--- src/rtl/fila_pkg.sv ---
// Shared types for the parameterised FIFO queue.
// Holds the controller state encoding used by fila_parametrizada.
package fila_pkg;

    typedef enum logic [1:0] {
        AGUARDA = 2'd0,
        ENQUEUE = 2'd1,
        DEQUEUE = 2'd2,
        SIMULT  = 2'd3
    } state_t;

endpackage

--- src/rtl/fila_mem.sv ---
// Storage array for the FIFO: one synchronous write port and one
// asynchronous read port, no reset on the contents.
module fila_mem #(
    parameter int DATA_W = 8,
    parameter int DEPTH  = 8,
    localparam int PTR_W = $clog2(DEPTH)
) (
    input  logic              clk,
    input  logic              we,
    input  logic [PTR_W-1:0]  waddr,
    input  logic [DATA_W-1:0] wdata,
    input  logic [PTR_W-1:0]  raddr,
    output logic [DATA_W-1:0] rdata
);

    logic [DATA_W-1:0] mem [DEPTH];

    always_ff @(posedge clk) begin
        if (we) begin
            mem[waddr] <= wdata;
        end
    end

    assign rdata = mem[raddr];

endmodule

--- src/rtl/fila_parametrizada.sv ---
// Parameterised FIFO queue with a four-state transfer controller,
// two-edge read latency and registered overflow/underflow pulses.
module fila_parametrizada
    import fila_pkg::*;
#(
    parameter int DATA_W = 8,
    parameter int DEPTH  = 8,
    localparam int PTR_W = $clog2(DEPTH),
    localparam int LEN_W = $clog2(DEPTH) + 1
) (
    input  logic              clock_10KHz,
    input  logic              reset,
    input  logic              enqueue_in,
    input  logic              dequeue_in,
    input  logic [DATA_W-1:0] data_in,
    output logic [DATA_W-1:0] data_out,
    output logic              data_valid_out,
    output logic [LEN_W-1:0]  len_out,
    output logic              full_out,
    output logic              empty_out,
    output logic              overflow_out,
    output logic              underflow_out
);

    state_t             state;
    logic [PTR_W-1:0]   head;
    logic [PTR_W-1:0]   tail;
    logic [LEN_W-1:0]   len;
    logic               wr;
    logic               rd;
    logic [DATA_W-1:0]  mem_data;
    logic               stage_valid;
    logic [DATA_W-1:0]  stage_data;

    assign len_out   = len;
    assign full_out  = (len == LEN_W'(DEPTH));
    assign empty_out = (len == '0);

    // Transfers only happen once a burst state has been entered.
    always_comb begin
        wr = 1'b0;
        rd = 1'b0;
        case (state)
            ENQUEUE: wr = enqueue_in && !full_out;
            DEQUEUE: rd = dequeue_in && !empty_out;
            SIMULT: begin
                wr = enqueue_in && dequeue_in;
                rd = enqueue_in && dequeue_in;
            end
            default: begin
                wr = 1'b0;
                rd = 1'b0;
            end
        endcase
    end

    fila_mem #(
        .DATA_W (DATA_W),
        .DEPTH  (DEPTH)
    ) u_mem (
        .clk   (clock_10KHz),
        .we    (wr),
        .waddr (tail),
        .wdata (data_in),
        .raddr (head),
        .rdata (mem_data)
    );

    always_ff @(posedge clock_10KHz) begin
        if (reset) begin
            state          <= AGUARDA;
            head           <= '0;
            tail           <= '0;
            len            <= '0;
            stage_valid    <= 1'b0;
            stage_data     <= '0;
            data_out       <= '0;
            data_valid_out <= 1'b0;
            overflow_out   <= 1'b0;
            underflow_out  <= 1'b0;
        end else begin
            unique case (state)
                AGUARDA: begin
                    if (enqueue_in && dequeue_in && !empty_out && !full_out) begin
                        state <= SIMULT;
                    end else if (enqueue_in && !full_out) begin
                        state <= ENQUEUE;
                    end else if (dequeue_in && !empty_out) begin
                        state <= DEQUEUE;
                    end
                end
                ENQUEUE: begin
                    if (!wr) begin
                        state <= AGUARDA;
                    end
                end
                DEQUEUE: begin
                    if (!rd) begin
                        state <= AGUARDA;
                    end
                end
                SIMULT: begin
                    if (!wr) begin
                        state <= AGUARDA;
                    end
                end
            endcase

            if (wr) begin
                tail <= tail + 1'b1;
            end
            if (rd) begin
                head <= head + 1'b1;
            end

            case ({wr, rd})
                2'b10:   len <= len + 1'b1;
                2'b01:   len <= len - 1'b1;
                default: len <= len;
            endcase

            // Two register stages between the read and the output port.
            stage_valid    <= rd;
            stage_data     <= rd ? mem_data : '0;
            data_valid_out <= stage_valid;
            data_out       <= stage_valid ? stage_data : '0;

            overflow_out  <= enqueue_in && !dequeue_in && full_out;
            underflow_out <= dequeue_in && !enqueue_in && empty_out;
        end
    end

endmodule

--- config.mk ---
export PLATFORM = asap7
export DESIGN_NAME = fila_parametrizada
export DESIGN_NICKNAME = d
export VERILOG_FILES = /design/src/rtl/fila_pkg.sv /design/src/rtl/fila_mem.sv /design/src/rtl/fila_parametrizada.sv
export SDC_FILE = /design/constraint.sdc
export NUM_CORES = 1
export LEC_CHECK = 0
export BUFFER_PORTS_ARGS = -buffer_cell BUFx2_ASAP7_75t_R
export CORE_MARGIN = 1
export CORE_UTILIZATION = 42
export CORNER = WC
export CTS_CLUSTER_SIZE = 40
export DETAILED_ROUTE_END_ITERATION = 16
export PLACE_DENSITY = 0.57
export SLEW_MARGIN = 25
export SYNTH_ARGS = -nofsm -noshare
export SYNTH_HDL_FRONTEND = slang
export SYNTH_SLANG_ARGS = --single-unit
--- constraint.sdc ---
# times in ps, capacitances in fF
create_clock -name clock_10KHz -period 1090 [get_ports clock_10KHz]
set_input_delay 54.5 -clock clock_10KHz [delete_from_list [all_inputs] [get_ports clock_10KHz]]
set_output_delay 54.5 -clock clock_10KHz [all_outputs]
set_load 10 [all_outputs]
# Word-level counts from Yosys, hierarchy flattened
# Memory sizes are Yosys's and may differ from the RTL's. A register that Yosys moved wholly into a read port is not among the register bits.
# Cells that the tools add are included.
# word_totals
in_bits	12
out_inout_bits	17
elab_cells	56
ram_bits	64
reg_bits	24
mem_count	1
# mem_list
memory	depth	width	rd	rd_ports_with_merged_regs	wr	line	source
u_mem.mem	8	8	1	1	1	fila_mem.sv:16	logic [DATA_W-1:0] mem [DEPTH];
# op_classes
n_reduce_logical	20
n_addsub	4
eq_ne	9
n_mux	11
n_bitwise	2
# op_table
op	n
two-way mux 2 bit	5
logical AND 1 bit	9
one-hot mux 4 bit (2 select lines)	1
adder 3 x 1 -> 3 bit, second input constant	2
equality test 2 bit, second input constant	3
one-hot mux 2 bit (3 select lines)	1
OR reduction 2 bit	3
adder 4 x 1 -> 4 bit, second input constant	1
equality test 2 x 1 -> 1 bit, second input constant	2
equality test 4 bit, second input constant	1
zero test 1 bit	4
zero test 4 bit	1
!= test 2 bit, second input constant	2
!= test 4 bit, second input constant	1
one-hot mux 1 bit (2 select lines)	2
subtractor 4 x 1 -> 4 bit, second input constant	1
AND reduction 3 bit	1
zero test 2 bit	1
two-way mux 1 bit	2
inverter 1 bit	2
nonzero test 2 bit	1

# Logic depth before layout (Yosys ltp)
# Gate-level depths: netlist of run 1.
# depth
depth_word	7
ltp_mapped	10
depth_no_buf	9

# Cells and area by module
# Synthesis of run 1 repeated with hierarchy kept, for this count alone.
# hier_totals
cells_unflattened	481
hier_area_um2	64.006
# by_module_without_submodules
mod	n_inst	area_per_inst_um2	seq_area_each_um2	cells_per_inst
fila_mem	1	43.988	18.662	337
fila_parametrizada	1	20.018	9.331	144

# Worst setup path before layout of run 1
# OpenSTA, ideal clock, no wires.
# synth_path
path_type	flip-flop to flip-flop
startpoint	register len[0] (netlist: len_out[0])
endpoint	register len[2] (netlist: len_out[2])
required_ps	1061.5
n_path_buf	1
setup_slack_ps	559.0
setup_time_ps	28.5
period_less_slack_ps	531.0
t_arrival_ps	502.5
path_stages_with_launch	11
cell_sequence	DFFHQNx1 -> AND4x1 -> BUFx3 -> OR4x1 -> INVx1 -> FAx1 -> INVx1 -> OR5x1 -> OA21x2 -> XNOR2x2 -> AND2x2
# synth_between
elab_chain_len	6
elab_cells_between_ends	14
classes_between	add/sub (2); eq/ne (3); mux (3); reduce/logical (6)
# synth_rtl
item	line	source
from (decl)	fila_parametrizada.sv:28	logic [LEN_W-1:0] len;
from (signal assigned)	fila_parametrizada.sv:117	2'b10: len <= len + 1'b1;
from (signal assigned)	fila_parametrizada.sv:118	2'b01: len <= len - 1'b1;
from (signal assigned)	fila_parametrizada.sv:119	default: len <= len;
zero test 4 bit *	fila_parametrizada.sv:37	assign empty_out = (len == '0);
net empty_out	fila_parametrizada.sv:20	output logic empty_out,
zero test 1 bit *	fila_parametrizada.sv:45	DEQUEUE: rd = dequeue_in && !empty_out;
logical AND 1 bit *	fila_parametrizada.sv:45	
one-hot mux 1 bit (2 select lines) *	fila_parametrizada.sv:43	case (state)
equality test 2 x 1 -> 1 bit or equality test 2 bit (tied branches)	fila_parametrizada.sv:116	case ({wr, rd})
one-hot mux 4 bit (2 select lines) or nonzero test 2 bit (tied branches)	n/a	
# Mark *: on every way through the listed nets, which the timed path passes. The rest lies on a longest branch.
# A chain may end at the register's enable or synchronous reset.

# Worst setup path after layout of run 1
# layout_path
startpoint	register len[0] (netlist: len_out[0])
endpoint	register len[2] (netlist: len_out[2])
# layout_between
elab_chain_len	6
elab_cells_between_ends	14
classes_between	add/sub (2); eq/ne (3); mux (3); reduce/logical (6)
# layout_rtl
item	line
equality test 4 bit or zero test 4 bit (tied branches)	fila_parametrizada.sv:36, fila_parametrizada.sv:37
zero test 1 bit (on tied branches)	fila_parametrizada.sv:44, fila_parametrizada.sv:45
logical AND 1 bit (on tied branches)	fila_parametrizada.sv:44, fila_parametrizada.sv:45
one-hot mux 1 bit (2 select lines)	fila_parametrizada.sv:43
equality test 2 x 1 -> 1 bit or equality test 2 bit (tied branches)	fila_parametrizada.sv:116
one-hot mux 4 bit (2 select lines) or nonzero test 2 bit (tied branches)	n/a
# Parallel ways exist; a longest one is shown, timed or not.

==> impl_metrics.yaml, run 1 <==
power:
  switchingPower_mw: 0.0398
  power_frac_seq_pct: 55.5
  power_leakage_nw: 848
  internal_power_mw: 0.132
  peakVddDrop_v: 0.000867
  power.share.clock_pct: 30.6
  swShare_pct: 23.0
  p_per_area_nw_per_um2: 2530
  p_comb_share_pct: 14.0
yosys:
  syn-num-nets: 491
  synthCells: 478
  syn_area_per_cell_um2: 0.133
  synth-seq-cells: 96
  seq_area_frac_synth_pct: 44.2
  synth_top_area_share_pct: 44.2
  synthTopCellsByArea: "DFFHQNx1 (44%), NAND2x1 (13%), OA21x2 (11%), OA211x2 (6.1%), INVx1 (3.9%)"
  yosys_warnings: 1
  yosysTopAreaCell: "DFFHQNx1"
  yosys.cell_types.count: 31
  netlist_area_um2: 63.4
floorplanning:
  coreArea_um2: 149
  start_util_pct: 42.6
  dieArea_um2: 204
  ios: 29
  fp.dieW_um: 14.3
  placement_rows: 45
  fp.dieH_um: 14.3
drt:
  antenna_left: 0
  m3_length_um: 476
  vias: 3862
  drtIter0Drc: 58
  drt_first_pass_iters: 4
  wl_m2_um: 521
  via_per_inst: 6.44
  wl_m4_um: 47
  wl_um: 1080
  wl_per_cell_um: 1.80
  drc: 0
critical_path:
  critPathLaunchType: "flop"
  slowest_stage: "DFFHQNx1"
  max_stage_delay_ps: 105
  path_cells: "AND4x1 -> OR4x1 -> INVx1 -> FAx1 -> INVx1 -> OR5x1 -> OA21x2 -> XNOR2x2 -> AND2x2"
  worstPathArrival_ps: 595
  r2r_setup_slack_ps: 575
  cp.buffers_inverters: 2
  reg2reg_depth: 9
  path_common_cell: "INVx1"
  regToRegStartpoint: "len_out[0]"
  worstPathRequired_ps: 1171
  r2r-end: "len_out[2]"
  crit_path_end_kind: "flop"
  crit_family: "simple AND/OR/NAND/NOR gates"
  path_class: "reg2reg"
  crit_path_max_fanout: 6
place:
  portBuffers: 28
  gp_congestion: 0.546
  preCtsSetupSlack_ps: 576
  hpwl_um: 724
finish:
  nets: 518
  final_common_cell: "DFFHQNx1"
  num-fill-cells: 732
  drive_above_1_share_pct: 37.5
  layout_common_cells: "DFFHQNx1 (95), NAND2x1 (93), OA21x2 (68), INVx1 (57), BUFx2 (42)"
  diodes: 0
  syn_to_final_growth_pct: 7.57
clock_network:
  root_buffer: "BUFx4"
  cts_sinks: 96
  post-cts-setup-buffers: 0
  cts_tree: "done"
  clk_pin_slew_ps: 42
  cts_inserted_buffers: 9
  clockBufferDepth: 2
  htree_num_levels: 3
  clock_latency_ps: 97
sta:
  fin_crit_sh_pct: 47.2
  maxSlewHeadroom_pct: 37.6
  fmax_mhz: 1940
  tns_ps: 0
  setup_viol: 0
  worst_pin_slew_ps: 200
  clock_skew_ps: 6.82
  hold_viol_final: 0
  slew_violations: 0
  min_period_ps: 515
  setup_ws_ps: 575
  rsz0062_at_grt: "false"
grt:
  grt_usage_pct: 6.73
  grt-ovfl-total: 0
  grt_max_degree: 37
  grt_pass1_vias: 3593
  grt_pass1_wl_um: 1760
min_path:
  worstHoldStart: "data_in[7]"
  hold_depth: 2
  worstHoldPathType: "in2reg"
  hold_path_end: "u_mem.mem[6][7]"
job:
  cap_violations: 0
run_status:
  outcome: "finished clean"
-- cells in the mapped netlist (all sizes together) --
master  number
AO21        10
INV         60
NOR2        12
AND2         5
FA           1
OR4          4
OA21        68
DFFHQN      96
OAI21        2
AOI21        3
OR5          2
XNOR2        4
AND3        14
AND5         1
AND4         3
BUF         32
OA211       33
OR2          2
AO211        1
OR3         25
NAND2      100
-- power by group through the flow --
stage | combinational [mW] | clock [mW] | sequential [mW]
after floorplan | 0.0217 | 0 | 0.0985
after global placement | 0.0236 | 0 | 0.0991
after detailed placement | 0.0238 | 0 | 0.0991
after CTS | 0.0241 | 0.0540 | 0.0958
after global routing | 0.0255 | 0.0564 | 0.0961
final | 0.0241 | 0.0528 | 0.0957
-- metrics by stage --
step	area (um^2)	power, mW	instances	hold slack [ps]	utilization (%)
finish	68.2	0.173	600	6.42	45.8
global route	68.2	0.178	600	0.611	45.8
CTS	68.0	0.174	598	2.34	45.7
detailed placement	65.7	0.123	578	72.6	44.1
global placement	64.6	0.123	570	72.2	43.4
floorplan	63.4	0.120	478	59.8	-
-- timing repair --
| item | 4_1_cts | 5_1_grt |
|---|---|---|
| hold buffers | 4 | 2 |
| endpoints found under the setup margin | 0 | 0 |
| hold endpoints to repair | 6 | 8 |
| resized for setup | 0 | 0 |
-- final cells by class --
| type | count | area [um^2] | share of cell area, % |
|---|---|---|---|
| multi-input combinational | 290 | 28.8 | 42.3 |
| clock buffer | 16 | 2.06 | 3.02 |
| tap | 90 | 2.62 | 3.85 |
| timing repair buffer | 48 | 3.97 | 5.82 |
| sequential | 96 | 28.0 | 41.1 |
| inverter | 60 | 2.67 | 3.91 |
-- worst max path at each step --
stage | cells past startpoint | from | end | slack (ps)
floorplan | 10 | len_out[0] | len_out[2] | 559
global placement | 9 | len_out[0] | len_out[2] | 587
detailed placement | 9 | len_out[0] | len_out[2] | 576
CTS | 9 | len_out[0] | len_out[2] | 576
global route | 9 | len_out[0] | len_out[2] | 558
finish | 9 | len_out[0] | len_out[2] | 575
-- worst register-to-register path: stages (launching register included) --
cell and delay, ps:
DFFHQNx1 105, AND4x1 78, OR4x1 56, INVx1 27, FAx1 41, INVx1 21, OR5x1 73, OA21x2 31
XNOR2x2 43, AND2x2 28
-- logic make-up (layout without fill, tap and decap cells) --
family	count (synthesis)	after routing	synth area share, %
and+or+nand+nor	168	168	24.5
AOI/OAI and AO/OA	117	117	19.7
DFF	96	96	44.2
buffers and inverters	92	124	10.3
xor gates and xnor gates	4	4	1.04
adders and majority gates	1	1	0.322
-- state kept, by name (all words and copies together), names as in the netlist --
register	cells
data_valid_out	1
data_out	8
len_out	4
tail	3
head	3
stage_valid	1
u_mem.mem	64
state	2
stage_data	8
overflow_out	1
underflow_out	1
-- layer usage --
metal	share of wire (%)	track usage, %	vias up
M2	48	16.9	2113
M1	-	-	1609
M4	4.4	1.87	32
M3	44	11.8	108
M5	3.0	2.45	0
M7	0	0	-
M6	0	0	0
Note: power is estimated with default switching activity, not from simulation.
==> run 2, diff against run 1 <==
==> constraint.sdc (replaced) <==
# times in ps, capacitances in fF
create_clock -name clock_10KHz -period 510 [get_ports clock_10KHz]
set_input_delay 25.5 -clock clock_10KHz [delete_from_list [all_inputs] [get_ports clock_10KHz]]
set_output_delay 25.5 -clock clock_10KHz [all_outputs]
set_load 10 [all_outputs]
==> run 2 against run 1 <==
Compared with the run above: via count is 2.2% higher; clock power grew to 2.8 times the previous value; global-route usage is 0.15 points higher; register-to-register slack worse by 530 ps; combinational power is 120% higher; setup slack worse by 530 ps; clock skew increased by 1.5 ps; core utilization rose by 1.4 points; first-iteration DRC count increased by 38%; largest cell class unchanged.
==> impl_metrics.yaml, run 2 (synthesis gave the netlist of run 1 again) <==
finish:
  syn_to_final_growth_pct: 10.8
  largestRegisters: "u_mem.mem (64), data_out (8), stage_data (8)"
  diodes: 0
  drive_above_1_share_pct: 40.0
  regMostFlops: "u_mem.mem"
  final_common_cell: "DFFHQNx1"
  final_cell_count_no_fill: 622
  largest_register_ffs: 64
  nets: 540
  layout_common_cells: "DFFHQNx1 (95), NAND2x1 (93), OA21x2 (68), BUFx2 (65), INVx1 (57)"
drt:
  m3_length_um: 523
  wl_m2_um: 499
  via_per_inst: 6.34
  wl_m4_um: 63
  top_layer_used: "M5"
  drtIter0Drc: 80
  wl_per_cell_um: 1.80
  wl_um: 1120
  antenna_left: 0
  drc: 0
  vias: 3946
  drt_first_pass_iters: 3
clock_network:
  htree_num_levels: 3
  cts_sinks: 96
  clockBufferDepth: 2
  clock_latency_ps: 99
  cts_inserted_buffers: 9
  root_buffer: "BUFx4"
  ctsResizeCount: 0
  cts_tree: "done"
  clk_pin_slew_ps: 48
critical_path:
  crit_path_max_fanout: 6
  critPathLaunchType: "flop"
  worstPathArrival_ps: 548
  path_cells: "AND4x1 -> OR4x1 -> INVx1 -> FAx1 -> INVx1 -> OR5x1 -> OA21x2 -> XNOR2x2 -> AND2x2"
  path_class: "reg2reg"
  path_common_cell: "INVx1"
  max_stage_delay_ps: 108
  crit_path_end_kind: "flop"
  slowest_stage: "DFFHQNx1"
  worstPathRequired_ps: 592
grt:
  grt_pass1_wl_um: 1790
  grt_pass1_vias: 3622
  grt_usage_pct: 6.88
  grt_max_degree: 68
  grt-ovfl-total: 0
job:
  cap_violations: 0
sta:
  maxSlewHeadroom_pct: 29.5
  setup_viol: 0
  slew_violations: 0
  fin_crit_sh_pct: 91.3
  worst_pin_slew_ps: 226
  hold_viol_final: 0
  clock_skew_ps: 8.37
  tns_ps: 0
  min_period_ps: 466
  rsz0062_at_grt: "false"
  fmax_mhz: 2150
power:
  power_leakage_nw: 874
  p_per_area_nw_per_um2: 5770
  power.total_mw: 0.405
  peakVddDrop_v: 0.00168
run_status:
  outcome: "finished clean"
floorplanning:
  dieArea_um2: 204
  start_util_pct: 42.6
  fp.dieH_um: 14.3
  coreArea_um2: 149
  fp.dieW_um: 14.3
  ios: 29
  placement_rows: 45
min_path:
  worstHoldPathType: "in2reg"
place:
  gp_congestion: 0.520
  dp_cells: 578
  hpwl_um: 713
  portBuffers: 28
==> run 2: changes by cell type in the layout (fill, tap and decap cells not counted), moves of 2 or more <==
cell / previous run / this run
BUFx2: 42 / 65
BUFx24: 1 / 3
BUFx4f: 5 / 0
BUFx3: 1 / 4
BUFx6f: 5 / 1
==> run 2: cell type report <==
class / count / area [um^2]
Inverter: 60 / 2.67
Multi-Input combinational cell: 290 / 28.8
Sequential cell: 96 / 28.0
Timing Repair Buffer: 70 / 5.23
Clock inverter: 2 / 0.190
Tap cell: 90 / 2.62
Fill cell: 767 / 78.7
Clock buffer: 14 / 2.64
==> run 2: routing by layer <==
layer | up-vias | track usage, %
M1 | 1653 | -
M2 | 2126 | 16.3
M3 | 134 | 12.9
M4 | 33 | 1.78
M5 | 0 | 2.67
M6 | 0 | 0
M7 | - | 0
==> run 2: path summary, 6_finish.rpt <==
check	startpoint	end	slack, ps	cells after the start
setup / recovery	len_out[0]	len_out[2]	44	9
hold / removal	data_in[0]	u_mem.mem[5][0]	5	3
setup reg to reg	len_out[0]	len_out[2]	44	9
hold reg to reg	stage_data[2]	data_out[2]	68	1
==> run 2: worst max-delay path: cells and delay by family (launching register included) <==
family	cells	cell delay [ps]
buffers and inverters	2	40
adder cells (fa/ha/maj)	1	39
AND/OR/NAND/NOR	4	190
XOR/XNOR	1	42
flip-flops	1	108
AO/OA/AOI/OAI	1	31
==> run 2: through the flow <==
step / instance area [um^2] / utilization (%) / hold slack [ps] / setup WS [ps]
after floorplan: 63.4 / - / 30.8 / -3.10
after global placement: 65.3 / 43.9 / 63.0 / 56.3
after detailed placement: 65.3 / 43.9 / 63.6 / 47.0
after CTS: 70.1 / 47.1 / 0.421 / 45.7
after global routing: 70.2 / 47.1 / 0.637 / 25.9
final: 70.2 / 47.1 / 4.58 / 44.2
==> run 2: power breakdown <==
part / internal [mW] / total [mW] / switching (mW)
clock: 0.0857 / 0.148 / 0.0618
sequential: 0.193 / 0.204 / 0.0105
combinational: 0.0330 / 0.0542 / 0.0206
==> run 2: timing repair <==
item,4_1_cts,5_1_grt
hold buffers,27,1
hold endpoints to repair,71,6
setup buffers,0,0
